## src/rtl/dbg_pkg.sv

```systemverilog
// Shared types for the debug halt controller: FSM states, dcsr.cause codes and the trigger bound.
// Halt-on-reset support is compiled in by defining DBG_RESETHALT_EN (see debug_halt_ctrl).
package dbg_pkg;

  localparam int unsigned N_TRIG_MAX = 16;
  localparam int unsigned CAUSE_W    = 3;

  typedef enum logic [2:0] {
    RUNNING    = 3'd0,
    WAIT_STALL = 3'd1,
    ENTERING   = 3'd2,
    HALTED     = 3'd3,
    RESUMING   = 3'd4,
    STEPPING   = 3'd5
  } dbg_state_e;

  typedef enum logic [CAUSE_W-1:0] {
    CAUSE_NONE      = 3'd0,
    CAUSE_EBREAK    = 3'd1,
    CAUSE_TRIGGER   = 3'd2,
    CAUSE_HALTREQ   = 3'd3,
    CAUSE_STEP      = 3'd4,
    CAUSE_RESETHALT = 3'd5
  } dbg_cause_e;

  // A single trigger still needs a 1-bit index port.
  function automatic int unsigned idx_w(input int unsigned n);
    return (n > 1) ? $clog2(n) : 1;
  endfunction

  // Larger rank wins when an event arrives while an entry is already pending.
  function automatic logic [2:0] cause_rank(input dbg_cause_e c);
    case (c)
      CAUSE_RESETHALT: return 3'd5;
      CAUSE_TRIGGER:   return 3'd4;
      CAUSE_EBREAK:    return 3'd3;
      CAUSE_HALTREQ:   return 3'd2;
      CAUSE_STEP:      return 3'd1;
      default:         return 3'd0;
    endcase
  endfunction

endpackage

```

## src/rtl/debug_halt_ctrl_if.sv

```systemverilog
// Event arbitration bus between the halt controller FSM and its cause arbiter.
interface debug_halt_ctrl_if #(
  parameter int unsigned N_TRIG = 4
);
  import dbg_pkg::*;

  localparam int unsigned IDX_W = idx_w(N_TRIG);

  // Purely combinational request/result bus, no valid/ready: the master presents
  // qualified events every cycle, the slave answers in the same cycle and any_ev
  // qualifies cause/trig_idx (both are don't-care-free zeros when any_ev is low).
  logic [N_TRIG-1:0] trig_hit;
  logic              ebreak_ev;
  logic              haltreq_ev;
  logic              step_ev;
  logic              any_ev;
  dbg_cause_e        cause;
  logic [IDX_W-1:0]  trig_idx;

  modport master (
    output trig_hit, ebreak_ev, haltreq_ev, step_ev,
    input  any_ev, cause, trig_idx
  );

  modport slave (
    input  trig_hit, ebreak_ev, haltreq_ev, step_ev,
    output any_ev, cause, trig_idx
  );

endinterface

```

## src/rtl/dbg_cause_arb.sv

```systemverilog
// Fixed-priority debug entry arbiter: trigger > ebreak > haltreq > step, lowest trigger index wins.
module dbg_cause_arb
  import dbg_pkg::*;
#(
  parameter int unsigned N_TRIG = 4
) (
  debug_halt_ctrl_if.slave bus
);

  localparam int unsigned IDX_W = idx_w(N_TRIG);
  localparam int unsigned N_EFF = (N_TRIG > N_TRIG_MAX) ? N_TRIG_MAX : N_TRIG;

  logic trig_any;

  always_comb begin
    trig_any     = |bus.trig_hit;
    bus.trig_idx = '0;
    // Walk downwards so the lowest set index is the last one written.
    for (int i = int'(N_EFF) - 1; i >= 0; i--) begin
      if (bus.trig_hit[i]) bus.trig_idx = IDX_W'(i);
    end

    bus.any_ev = trig_any | bus.ebreak_ev | bus.haltreq_ev | bus.step_ev;
    bus.cause  = CAUSE_NONE;
    if (trig_any)            bus.cause = CAUSE_TRIGGER;
    else if (bus.ebreak_ev)  bus.cause = CAUSE_EBREAK;
    else if (bus.haltreq_ev) bus.cause = CAUSE_HALTREQ;
    else if (bus.step_ev)    bus.cause = CAUSE_STEP;
  end

endmodule

```

## src/rtl/debug_halt_ctrl.sv

```systemverilog
// Debug halt/resume/single-step controller. Define DBG_RESETHALT_EN to enable halt-on-reset
// (cause 5) sampled in the first cycle after reset release.
module debug_halt_ctrl
  import dbg_pkg::*;
#(
  parameter int unsigned N_TRIG     = 4,
  parameter int unsigned STEP_CNT_W = 8,
  parameter int unsigned STALL_TO   = 1023
) (
  input  logic                      clk_i,
  input  logic                      rst_i,
  input  logic                      stall_i,
  input  logic                      haltreq_i,
  input  logic                      resumereq_i,
  input  logic                      resethaltreq_i,
  input  logic                      step_en_i,
  input  logic [STEP_CNT_W-1:0]     step_count_i,
  input  logic                      instr_retire_i,
  input  logic [N_TRIG-1:0]         trig_match_i,
  input  logic [N_TRIG-1:0]         trig_en_i,
  input  logic                      ebreak_i,
  input  logic                      ebreakm_i,
  input  logic                      halted_i,
  output logic                      halt_req_o,
  output logic                      resume_req_o,
  output logic                      save_dpc_o,
  output logic [CAUSE_W-1:0]        cause_o,
  output logic [idx_w(N_TRIG)-1:0]  trig_idx_o,
  output logic                      debug_mode_o,
  output logic                      stall_timeout_o
);

  localparam int unsigned IDX_W = idx_w(N_TRIG);
  localparam int unsigned TO_W  = $clog2(STALL_TO + 1);

  dbg_state_e            state_q, state_d;
  dbg_cause_e            cause_q, cause_d;
  logic [IDX_W-1:0]      idx_q, idx_d;
  logic                  save_q, save_d;
  logic                  dbg_q, dbg_d;
  logic                  timeout_q;
  logic [TO_W-1:0]       wait_cnt_q;
  logic [STEP_CNT_W-1:0] step_cnt_q;
  logic [STEP_CNT_W-1:0] step_target;
  logic                  step_done;
  logic                  rh_go;

  debug_halt_ctrl_if #(.N_TRIG(N_TRIG)) arb_bus ();

  dbg_cause_arb #(.N_TRIG(N_TRIG)) u_arb (.bus(arb_bus.slave));

  // A programmed count of zero behaves as a single-instruction step.
  assign step_target = (step_count_i == '0) ? STEP_CNT_W'(1) : step_count_i;
  assign step_done   = (state_q == STEPPING) && instr_retire_i &&
                       (({1'b0, step_cnt_q} + {{STEP_CNT_W{1'b0}}, 1'b1}) >= {1'b0, step_target});

  assign arb_bus.trig_hit   = trig_match_i & trig_en_i;
  assign arb_bus.ebreak_ev  = ebreak_i & ebreakm_i;
  assign arb_bus.haltreq_ev = haltreq_i & ~dbg_q;
  assign arb_bus.step_ev    = step_done;

`ifdef DBG_RESETHALT_EN
  logic first_q;

  always_ff @(posedge clk_i or negedge rst_i) begin
    if (!rst_i) first_q <= 1'b1;
    else        first_q <= 1'b0;
  end

  assign rh_go = first_q & resethaltreq_i;
`else
  logic unused_resethaltreq;

  assign unused_resethaltreq = resethaltreq_i;
  assign rh_go               = 1'b0;
`endif

  always_ff @(posedge clk_i or negedge rst_i) begin
    if (!rst_i) begin
      state_q <= RUNNING;
      cause_q <= CAUSE_NONE;
      idx_q   <= '0;
      save_q  <= 1'b0;
      dbg_q   <= 1'b0;
    end else begin
      state_q <= state_d;
      cause_q <= cause_d;
      idx_q   <= idx_d;
      save_q  <= save_d;
      dbg_q   <= dbg_d;
    end
  end

  always_comb begin
    state_d = state_q;
    cause_d = cause_q;
    idx_d   = idx_q;
    save_d  = 1'b0;
    dbg_d   = dbg_q;
    case (state_q)
      RUNNING, STEPPING: begin
        if (rh_go) begin
          state_d = ENTERING;
          cause_d = CAUSE_RESETHALT;
          idx_d   = '0;
          save_d  = ~dbg_q;
        end else if (arb_bus.any_ev) begin
          state_d = stall_i ? WAIT_STALL : ENTERING;
          cause_d = arb_bus.cause;
          idx_d   = arb_bus.trig_idx;
          save_d  = ~stall_i & ~dbg_q;
        end
      end
      WAIT_STALL: begin
        // Only a strictly higher-priority event replaces the pending cause.
        if (arb_bus.any_ev && (cause_rank(arb_bus.cause) > cause_rank(cause_q))) begin
          cause_d = arb_bus.cause;
          idx_d   = arb_bus.trig_idx;
        end
        if (!stall_i) begin
          state_d = ENTERING;
          save_d  = ~dbg_q;
        end
      end
      ENTERING: begin
        if (halted_i) begin
          state_d = HALTED;
          dbg_d   = 1'b1;
        end
      end
      HALTED: begin
        if (ebreak_i) begin
          state_d = ENTERING;
          cause_d = CAUSE_EBREAK;
          idx_d   = '0;
          save_d  = ~dbg_q;
        end else if (resumereq_i) begin
          state_d = RESUMING;
        end
      end
      RESUMING: begin
        if (!halted_i) begin
          state_d = step_en_i ? STEPPING : RUNNING;
          dbg_d   = 1'b0;
        end
      end
      default: state_d = RUNNING;
    endcase
  end

  // Timeout counts consecutive WAIT_STALL cycles; the flag is sticky until reset.
  always_ff @(posedge clk_i or negedge rst_i) begin
    if (!rst_i) begin
      wait_cnt_q <= '0;
      timeout_q  <= 1'b0;
    end else if (state_q == WAIT_STALL) begin
      if (wait_cnt_q != TO_W'(STALL_TO)) wait_cnt_q <= wait_cnt_q + TO_W'(1);
      if (wait_cnt_q == TO_W'(STALL_TO - 1)) timeout_q <= 1'b1;
    end else begin
      wait_cnt_q <= '0;
    end
  end

  always_ff @(posedge clk_i or negedge rst_i) begin
    if (!rst_i) begin
      step_cnt_q <= '0;
    end else if (state_q == STEPPING) begin
      if (instr_retire_i) step_cnt_q <= step_cnt_q + STEP_CNT_W'(1);
    end else begin
      step_cnt_q <= '0;
    end
  end

  assign halt_req_o      = (state_q == ENTERING);
  assign resume_req_o    = (state_q == RESUMING);
  assign save_dpc_o      = save_q;
  assign cause_o         = cause_q;
  assign trig_idx_o      = idx_q;
  assign debug_mode_o    = dbg_q;
  assign stall_timeout_o = timeout_q;

endmodule

```

## config.mk

```make
export PLATFORM = asap7
export DESIGN_NAME = debug_halt_ctrl
export DESIGN_NICKNAME = d
export VERILOG_FILES = /design/src/rtl/dbg_pkg.sv /design/src/rtl/debug_halt_ctrl_if.sv /design/src/rtl/dbg_cause_arb.sv /design/src/rtl/debug_halt_ctrl.sv
export SDC_FILE = /design/constraint.sdc
export NUM_CORES = 1
export LEC_CHECK = 0
export ABC_AREA = 1
export BUFFER_PORTS_ARGS = -buffer_cell BUFx4_ASAP7_75t_R
export CAP_MARGIN = 25
export CORE_MARGIN = 1
export CORE_UTILIZATION = 42
export CORNER = WC
export DETAILED_ROUTE_END_ITERATION = 7
export PLACE_DENSITY = 0.59
export SETUP_SLACK_MARGIN = 20.0
export SLEW_MARGIN = 20
export SYNTH_ARGS = -nofsm -noshare
export SYNTH_HDL_FRONTEND = slang
export SYNTH_SLANG_ARGS = --single-unit
```

## constraint.sdc

```tcl
# times in ps, capacitances in fF
create_clock -name clk_i -period 800 [get_ports clk_i]
set_input_delay 80 -clock clk_i [delete_from_list [all_inputs] [get_ports clk_i]]
set_output_delay 80 -clock clk_i [all_outputs]
set_load 5 [all_outputs]
```

---- Word level (Yosys, flattened, before mapping) ----
Cells that the tools add are included.
cells by class
  multiplexer cells ....................... 41
  eq/ne operators ......................... 26
  reductions and logical operators ........ 13
  add/subtract/negate cells ............... 3
  bitwise logic cells ..................... 9
  magnitude comparators ................... 2
operators with widths
  operator                                             count
  two-way mux 3 bit                                    16
  one-hot mux 3 bit (5 select lines)                   3
  two-way mux 8 bit                                    3
  two-way mux 10 bit                                   2
  equality test 3 x 2 -> 1 bit, second input constant  6
  equality test 3 bit, second input constant           6
  two-way mux 2 bit                                    8
  != test 2 bit, second input constant                 7
  adder 10 x 1 -> 10 bit, second input constant        1
  equality test 10 bit, second input constant          1
  != test 10 bit, second input constant                1
  adder 8 x 1 -> 9 bit, second input constant          1
  equality test 3 x 1 -> 1 bit, second input constant  3
  greater-or-equal comparator 9 x 8 -> 1 bit           1
  one-hot mux 3 bit (3 select lines)                   1
  adder 8 x 1 -> 8 bit, second input constant          1
  logical NOT 8 bit                                    1
  one-hot mux 2 bit (3 select lines)                   1
  two-way mux 1 bit                                    5
  AND reduction 5 bit                                  1
  AND 4 bit                                            1
  AND reduction 4 bit                                  1
  OR reduction 4 bit                                   1
  AND 1 bit                                            3
  14 further kinds                                     19
word-level totals
  input port bits ......................... 27
  register bits ........................... 29

---- Longest topological paths before layout ----
Gate-level depths: netlist of the first run.
  word-level depth ........................ 15
  depth in mapped cells ................... 17

---- By module ----
A second synthesis of the first run with hierarchy kept.
unflattened totals
  cells, all modules ...................... 262
  area total of the unflattened synthesis .. 32.892 um^2
by module, submodules not included
  module           cells each  area an instance (um^2)  times used  seq. area each (um^2)
  debug_halt_ctrl  246         31.216                   1           10.993
  dbg_cause_arb    16          1.677                    1           0.000

---- Worst setup path before layout of the first run ----
Ideal clock, no wire load.
  kind .................................... register -> register
  from .................................... register step_cnt_q[0]
  to ...................................... register cause_q[0] (netlist: cause_o[0])
  arrival ................................. 550.9 ps
  path buffers ............................ 0
  required time ........................... 763.1 ps
  cell stages (with the launch flop) ...... 18
  library setup time ...................... 36.9 ps
  setup slack ............................. 212.2 ps
  cells stage by stage .................... DFFASRHQNx1 -> NOR2x2 -> NAND2x2 -> INVx4 -> NAND2x2 -> NAND3x2 -> NAND2x2 -> NOR2x1 -> NAND2x1 -> AOI21x1 -> NAND2x2 -> NAND2x2 -> INVx2 -> OAI21x1 -> AND2x4 -> INVx6 -> OAI21x1 -> NAND2x2
on the way
  cells in the longest elaborated chain, start to end .. 14
  elaborated cells between the ends (all ways) .. 20
  classes of those cells .................. 1 x add/sub; 2 x order compare; 7 x eq/ne; 6 x mux; 1 x bitwise; 3 x reduce/logical
RTL lines
  what                                               line                    RTL
  start: declaration                                 debug_halt_ctrl.sv:43   logic [STEP_CNT_W-1:0] step_cnt_q;
  start signal: assignment                           debug_halt_ctrl.sv:168  if (instr_retire_i) step_cnt_q <= step_cnt_q + STEP_CNT_W'(1);
  adder 8 x 1 -> 9 bit *                             debug_halt_ctrl.sv:55   (({1'b0, step_cnt_q} + {{STEP_CNT_W{1'b0}}, 1'b1}) >= {1'b0, step_target});
  greater-or-equal comparator 9 x 8 -> 1 bit *       debug_halt_ctrl.sv:55
  logical AND 1 bit *                                debug_halt_ctrl.sv:54   assign step_done = (state_q == STEPPING) && instr_retire_i &&
  two-way mux 3 bit                                  dbg_cause_arb.sv:28     else if (bus.step_ev) bus.cause = CAUSE_STEP;
  two-way mux 3 bit                                  dbg_cause_arb.sv:27     else if (bus.haltreq_ev) bus.cause = CAUSE_HALTREQ;
  two-way mux 3 bit                                  dbg_cause_arb.sv:26     else if (bus.ebreak_ev) bus.cause = CAUSE_EBREAK;
  two-way mux 3 bit                                  dbg_cause_arb.sv:25     if (trig_any) bus.cause = CAUSE_TRIGGER;
  equality test 3 bit, or another cell as far along  dbg_pkg.sv:33           case (c)
  one-hot mux 3 bit (5 select lines)                 dbg_pkg.sv:33
  two-way mux 3 bit                                  debug_halt_ctrl.sv:100  case (state_q)
  greater-than comparator 3 bit                      debug_halt_ctrl.sv:116  if (arb_bus.any_ev && (cause_rank(arb_bus.cause) > cause_rank(cause_q))) begin
  logical AND 1 bit                                  debug_halt_ctrl.sv:116
  != test 2 bit (no line)                            -
  AND reduction 4 bit (no line) *                    -
  end signal: assignment                             debug_halt_ctrl.sv:87   cause_q <= cause_d;
  end: declaration                                   debug_halt_ctrl.sv:37   dbg_cause_e cause_q, cause_d;
Mark *: on every way between the ends. The rest lies on a longest branch, timed or not. The select of a mux whose other input is x is not followed.
A chain may end at the register's enable or synchronous reset.

---- Worst setup path in the final report of the first run ----
  from .................................... register step_cnt_q[0]
  to ...................................... register cause_q[2] (netlist: cause_o[2])
on the way
  cells in the longest elaborated chain, start to end .. 14
  elaborated cells between the ends (all ways) .. 23
  classes of those cells .................. 1 x add/sub; 2 x order compare; 7 x eq/ne; 9 x mux; 1 x bitwise; 3 x reduce/logical
RTL lines
  what                                               line
  adder 8 x 1 -> 9 bit *                             debug_halt_ctrl.sv:55
  greater-or-equal comparator 9 x 8 -> 1 bit *       debug_halt_ctrl.sv:55
  logical AND 1 bit *                                debug_halt_ctrl.sv:54
  two-way mux 3 bit                                  dbg_cause_arb.sv:28
  two-way mux 3 bit                                  dbg_cause_arb.sv:27
  two-way mux 3 bit                                  dbg_cause_arb.sv:26
  two-way mux 3 bit                                  dbg_cause_arb.sv:25
  equality test 3 bit, or another cell as far along  dbg_pkg.sv:33
  one-hot mux 3 bit (5 select lines)                 dbg_pkg.sv:33
  two-way mux 3 bit                                  debug_halt_ctrl.sv:100
  greater-than comparator 3 bit                      debug_halt_ctrl.sv:116
  logical AND 1 bit                                  debug_halt_ctrl.sv:116
  != test 2 bit (no line)                            -
  AND reduction 4 bit (no line)                      -
Marks and branches as above.

==> impl_results.md, run 1 <==
- Reg2Reg Depth: 17
- Cell mode on critical path: NAND2x2
- CP required: between 800 and 900 ps
- Clock buffer depth: 2
- Filler cells: 488
- Critical path class: register to register
- Post-CTS Setup Bufs: 0
- R2R Path End: cause_o[2]$_DFFE_PN0P_
- Crit-path cells: NOR2x2, NAND2x2, INVx4, NAND2x2, NAND3x2, NAND2x2, NOR2x1, NAND2x1, AOI21x1, NAND2x2, NAND2x2, INVx2, OAI21x1, AND2x4, INVx6, NOR2x1, OAI21x1
- DRT iter0 DRCs: 29
- Largest stage delay, worst path: roughly 130 ps
- Vias in the first global route: roughly 2,500
- Placed inst area: between 40 and 50 um2
- Post-Route WL: 613 um
- Total GRT Usage: roughly 6.4%
- Worst R2R Start: step_cnt_q[0]$_DFFE_PN0P_
- Total die area: roughly 130 um2
- IO Pins: 37
- Pre-CTS setup slack: 163 ps
- VDD IR max: about 1.2 mV
- Worst-path fanout max: 7
- Design Area, Final: ~42 um2
- Adder-Cell Fraction of Synth Area: less than 1%
- Register bit count reported by yosys: 29
- Final RePlAce weighted congestion: between 0.5 and 0.6
- RSZ-0062 raised after global routing: no
- First-pass GRT wire length: 1040 um
- Cell Rows: 33
- Tot Pwr: 0.147 mW
- Skew final: 6.69 ps
- Finish-stage setup viols: 0
- Leak: between 400 and 500 nW
- Final Worst Setup Slack: between 150 and 200 ps
- Final Cycle Share: 79.3%
- Slew headroom: between 50% and 60%
- Simple-Gate Fraction of Synth Area: between 30% and 40%
- Max Cap Violations: 0
- Reg-to-reg setup timing slack: roughly 170 ps
- DR vias: 2,512
- Placeable core area: ~82 um2
- Clk slew on worst S/H paths: 47 ps
- Worst-margin pin slew: around 150 ps
- Avg WL per Cell: 1.42 um
- # H-tree levels: 2
- Post-CTS Hold Fix Bufs: 0
- Post-synthesis cell area: approximately 36 um2
- Nets: a little under 400
- Post-synthesis compound-gate area fraction: 24.0%
- Initial Util: between 40% and 50%
- Pwr Density: around 3500 mW/mm2
- CTS tree: done
- CP endpoint kind: register
- Critical path buffers and inverters: 3
- Fmax: about 1.6 GHz
- Via density: between 5 and 6
- Syn. warnings: 1
- Final min period: between 600 and 700 ps
- CP Launch Type: register
- Setup TNS: 0 ps
- Finished Core Util: 51.9%
- CTS Buf Count: 5
- Total grt overflow: 0
- HP Class: primary input to asynchronous set/reset pin
- Largest net degree at the start of global routing: 30
- Syn Area/Cell: 0.118 um2
- # port buffers: 35
- Dpl hpwl: approximately 510 um
- # diodes: 0
- Antenna Nets Post-Route: 0
- Fin. max-slew vios: 0
- Main combinational cell family by area after synthesis: simple AND/OR/NAND/NOR gates
- Synth cell types: 31
- Die X-Extent: between 10 and 15 um
- Slowest stage cell, crit path: DFFASRHQNx1
- CTS resizes: 0
- CTS Root Buffer Type: BUFx2
- Top Family by Delay on Critical Path: simple AND/OR/NAND/NOR gates
- Final-report hold violation count: 0
- Area growth from synthesis to final layout: 18.9%
- Status: finished clean
- Synthesized-area fraction occupied by xor and xnor cells: roughly 1.8%
- Critical Path AT: roughly 700 ps
- Sequential area share after synthesis: 30.8%
- # DRC: 0
- Later-pin clock latency in the skew report: about 74 ps
- Clock sink count: 29
- Share of layout cells above drive strength 1: about 28%
- DR pass1 iterations: 3
- Cells after synthesis: 304
- Die H: between 10 and 15 um
cell usage after synthesis, drive strengths merged:
cell type | count | area (um2)
INV | 75 | 3.43
DFFASRHQN | 29 | 11.0
AND2 | 27 | 2.42
NAND2 | 24 | 2.74
NOR2 | 24 | 2.16
OAI21 | 22 | 2.57
AO21 | 19 | 1.66
AOI21 | 16 | 1.87
AND3 | 13 | 1.14
NAND3 | 10 | 1.74
BUF | 9 | 0.656
OA21 | 8 | 0.816
AO32 | 5 | 0.583
AO22 | 4 | 0.525
XOR2 | 4 | 0.642
NOR3 | 3 | 0.481
OR3 | 3 | 0.262
AO221 | 2 | 0.292
OR4 | 2 | 0.204
AOI22 | 1 | 0.146
MAJ | 1 | 0.131
OA211 | 1 | 0.117
OR5 | 1 | 0.117
TIEHI | 1 | 0.0437
worst max-delay path by stage:
stage | start | end | cells past startpoint
2_1_floorplan | step_cnt_q[0]$_DFFE_PN0P_ | cause_o[0]$_DFFE_PN0P_ | 17
3_3_place_gp | step_cnt_q[0]$_DFFE_PN0P_ | cause_o[2]$_DFFE_PN0P_ | 17
3_5_place_dp | step_cnt_q[0]$_DFFE_PN0P_ | cause_o[1]$_DFFE_PN0P_ | 17
4_1_cts | step_cnt_q[0]$_DFFE_PN0P_ | cause_o[2]$_DFFE_PN0P_ | 17
5_1_grt | step_cnt_q[0]$_DFFE_PN0P_ | cause_o[2]$_DFFE_PN0P_ | 17
6_report | step_cnt_q[0]$_DFFE_PN0P_ | cause_o[2]$_DFFE_PN0P_ | 17
report_power, final:
part / total (mW) / switching [mW] / leakage (nW) / internal [mW]
Combinational: 0.0900 / 0.0506 / 377 / 0.0390
Sequential: 0.0352 / 0.00440 / 55.8 / 0.0308
Clock: 0.0215 / 0.0119 / 10.0 / 0.00961
cell families (layout without fill, tap and decap cells):
family | Yosys count | in the layout
simple gates | 107 | 107
xor+xnor | 4 | 4
compound gates | 78 | 78
other cells | 1 | 29
buf+inv | 84 | 118
flops | 29 | 29
fa+ha+maj | 1 | 1
state kept, by name, indices dropped and copies added (netlist names):
register,flops
wait_cnt_q,10
step_cnt_q,8
cause_o,3
state_q,3
trig_idx_o,2
debug_mode_o,1
save_dpc_o,1
stall_timeout_o,1
per-layer routing:
layer / routed length (um) / track usage (%)
M7: 0 / 0
M3: 295 / 12.3
M5: 36 / 2.95
M2: 249 / 14.2
M4: 31 / 1.81
M6: 0 / 0
metrics by stage:
stage / cells / hold slack (ps)
floorplan: 332 / 51.8
global placement: 424 / 82.1
detailed placement: 424 / 83.1
CTS: 432 / 15.6
global route: 432 / 13.2
finish: 432 / 15.9
worst register-to-register path: cells and delay by family, from the launching register on:
kind / cells / stage delay [ps]
flip-flops: 1 / 132
AO/OA/AOI/OAI: 3 / 58
buffers and inverters: 3 / 60
AND/OR/NAND/NOR: 11 / 360
cell usage in the layout (no fill, tap or decap):
cell type / n
INVx4: 1
OA211x2: 1
DFFASRHQNx1: 29
AND3x1: 13
MAJx2: 1
AOI21x1: 16
OAI21x1: 22
OR3x1: 3
AO32x1: 5
NAND3x2: 1
NOR3x1: 3
OA21x2: 8
XOR2x2: 4
AO221x1: 2
NOR2x2: 1
NAND2x2: 11
BUFx4: 35
INVx2: 2
NAND2x1: 13
AO21x1: 19
INVx3: 1
BUFx2: 6
AND2x4: 1
NAND3x1: 9
OR5x1: 1
NOR2x1: 23
INVx1: 71
AND2x2: 26
AOI22x1: 1
TIEHIx1: 29
AO22x1: 4
BUFx8: 1
OR4x1: 2
INVx6: 1
cell type report:
cell class,count,area (um2),area share [%]
Inverter,75,3.43,8.07
Clock buffer,7,0.612,1.44
Sequential cell,29,11.0,25.9
Multi-Input combinational cell,190,20.6,48.5
Timing Repair Buffer,35,3.57,8.41
Tie cell,29,1.27,2.99
Clock inverter,1,0.0729,0.172
Tap cell,66,1.92,4.53
Power figures use the tool's default switching activity.
==> inputs of run 2 (changes only) <==
--- a/config.mk
+++ b/config.mk
@@ -12,7 +12,7 @@
 export CORE_UTILIZATION = 42
 export CORNER = WC
 export DETAILED_ROUTE_END_ITERATION = 7
-export PLACE_DENSITY = 0.59
+export PLACE_DENSITY = 0.61
 export SETUP_SLACK_MARGIN = 20.0
 export SLEW_MARGIN = 20
 export SYNTH_ARGS = -nofsm -noshare
==> constraint.sdc (replaced) <==
# times in ps, capacitances in fF
create_clock -name clk_i -period 580 [get_ports clk_i]
set_input_delay 58 -clock clk_i [delete_from_list [all_inputs] [get_ports clk_i]]
set_output_delay 58 -clock clk_i [all_outputs]
set_load 5 [all_outputs]
==> run 2 against run 1 <==
Net effect:
- sequential power rose by 36%
- worst setup slack worse by 170 ps
- worst hold slack improved by 0.48 ps
- largest power group unchanged
- highest routed layer unchanged
==> impl_results.md, run 2 (same netlist as run 1, synthesis figures left out) <==
- Largest stage delay, worst path: between 100 and 150 ps
- Clk slew on worst S/H paths: 49 ps
- CP Launch Type: register
- Critical path buffers and inverters: 3
- Setup TNS: 0 ps
- Area growth from synthesis to final layout: 23.1%
- IO Pins: 37
- # DRC: 0
- Largest net degree at the start of global routing: 30
- Pre-CTS setup slack: 1.58 ps
- Slowest stage cell, crit path: DFFASRHQNx1
- Max Cap Violations: 0
- Final Cycle Share: roughly 100%
- Antenna Nets Post-Route: 0
- Post-Route WL: 612 um
- Final RePlAce weighted congestion: between 0.5 and 0.6
- Finish-stage setup viols: 0
- HP Class: primary input to asynchronous set/reset pin
- Fin cells: around 450
- Dpl hpwl: a little over 500 um
- # H-tree levels: 2
- CTS Root Buffer Type: BUFx2
- Critical Path AT: ~620 ps
- Vias in the first global route: 2,513
- Total grt overflow: 0
- Final Worst Setup Slack: ~0.55 ps
- DR pass1 iterations: 3
- Largest Register: wait_cnt_q
- Clock sink count: 29
- Status: finished clean
- Leak: between 400 and 500 nW
- Fmax: between 1.5 and 2 GHz
- Placeable core area: a little over 80 um2
- Placed Cells: ~440
- Cell mode on critical path: NAND2x2
- # port buffers: 35
- First-pass GRT wire length: about 1100 um
- RSZ-0062 raised after global routing: yes
- Most frequent cells in the layout: INVx1, BUFx4, DFFASRHQNx1, TIEHIx1, AND2x2
- Via density: roughly 5.8
- Critical path class: register to register
- Avg WL per Cell: 1.36 um
- Tot Pwr: 0.206 mW
- Skew final: 7.40 ps
- Total GRT Usage: ~6.5%
- Max reg flops: 10
- Comb power frac: just over 60%
- # diodes: 0
- Net Sw Frac: between 40% and 50%
- Later-pin clock latency in the skew report: approximately 76 ps
- Psw: 0.0936 mW
- CP endpoint kind: register
- Clock buffer depth: 2
- Worst-path fanout max: 7
- VDD IR max: approximately 1.8 mV
- Final-report hold violation count: 0
- Fin. max-slew vios: 0
- CP required: roughly 620 ps
- CTS tree: done
- Initial Util: a little over two fifths
- Commonest non-fill, non-tap cell in the layout: INVx1
- Slew headroom: approximately 64%
- Die X-Extent: 11.2 um
- CTS Buf Count: 5
- DRT iter0 DRCs: 32
- Cell Rows: 33
- DR vias: 2,598
- Total die area: 126 um2
- Nets: between 400 and 500
- Share of layout cells above drive strength 1: between 30% and 40%
- Crit-path cells: NOR2x2, NAND2x2, INVx4, NOR2x2, NAND2x1, NAND2x2, AND2x2, AOI21x1, NAND2x1, NAND2x2, NAND2x2, INVx2, OAI21x1, AND2x4, INVx6, NOR2x1, OAI21x1
- Sequential share of power: between 20% and 30%
- P_int: between 0.1 and 0.15 mW
- Largest regs: wait_cnt_q: 10 flops, step_cnt_q: 8 flops
- Die H: around 11 um
- Clock power frac: between 15 and 20%
- Pwr Density: ~4700 mW/mm2
- Final min period: 579 ps
- Worst-margin pin slew: about 120 ps
- Top Family by Delay on Critical Path: simple AND/OR/NAND/NOR gates
==> run 2: cell types whose count changed in the layout (fill, tap and decap cells not counted) <==
cell,previous run,this run
BUFx2,6,23
BUFx10,0,1
INVx2,2,4
NOR2x2,1,2
BUFx3,0,1
BUFx8,1,0
INVx3,1,2
INVx1,71,69
NOR2x1,23,22
==> run 2: power by group through the flow <==
| stage | combinational [mW] | sequential, mW | clock [mW] |
|---|---|---|---|
| after floorplan | 0.104 | 0.0489 | 0 |
| after global placement | 0.127 | 0.0488 | 0 |
| after detailed placement | 0.127 | 0.0489 | 0 |
| after CTS | 0.127 | 0.0478 | 0.0319 |
| after global routing | 0.134 | 0.0484 | 0.0336 |
| final | 0.127 | 0.0477 | 0.0311 |
==> run 2: final timing paths <==
path	start	to	slack (ps)	depth (start not counted)
worst max register to register	step_cnt_q[1]$_DFFE_PN0P_	cause_o[2]$_DFFE_PN0P_	0.5	17
worst min-delay path	rst_i	debug_mode_o$_DFFE_PN0P_	16	2
worst max-delay path	step_cnt_q[1]$_DFFE_PN0P_	cause_o[2]$_DFFE_PN0P_	0.5	17
worst min register to register	stall_timeout_o$_DFFE_PN0P_	stall_timeout_o$_DFFE_PN0P_	79	1
min in group clk_i	halted_i	debug_mode_o$_DFFE_PN0P_	39	3
max in group asynchronous	rst_i	stall_timeout_o$_DFFE_PN0P_	526	2
==> run 2: cell type report <==
| class | count | area (um2) |
|---|---|---|
| fillers | 494 | 37.8 |
| clock buffers | 6 | 0.569 |
| multi-input cells | 190 | 20.7 |
| flip-flops and latches | 29 | 11.0 |
| clock inverters | 2 | 0.146 |
| tie cells | 29 | 1.27 |
| well taps | 66 | 1.92 |
| inverters | 75 | 3.46 |
| repair buffers | 54 | 4.97 |
==> run 2: stage by stage <==
stage / area (um2) / hold WS (ps) / utilization (%)
floorplan: 36.9 / 29.8 / -
global placement: 42.9 / 82.0 / 52.4
detailed placement: 42.9 / 81.9 / 52.4
CTS: 44.0 / 14.4 / 53.8
global route: 44.0 / 12.9 / 53.8
finish: 44.0 / 16.4 / 53.8
==> run 2: metal layers <==
layer	vias to the layer above	global-route usage [%]	wire length (um)
M1	1091	-	-
M7	-	0	0
M4	31	1.68	38
M6	0	0	0
M5	0	2.95	35
M2	1372	15.1	251
M3	104	12.4	287
==> run 2: timing repair <==
action / in CTS / in global routing
endpoints found under the setup margin: 8 / 9
resized for setup: 2 / 1
pin swaps: 6 / 3
cloned: 0 / 0
hold buffers: 1 / 0
hold endpoints to repair: 29 / 0
setup buffers: 3 / 0
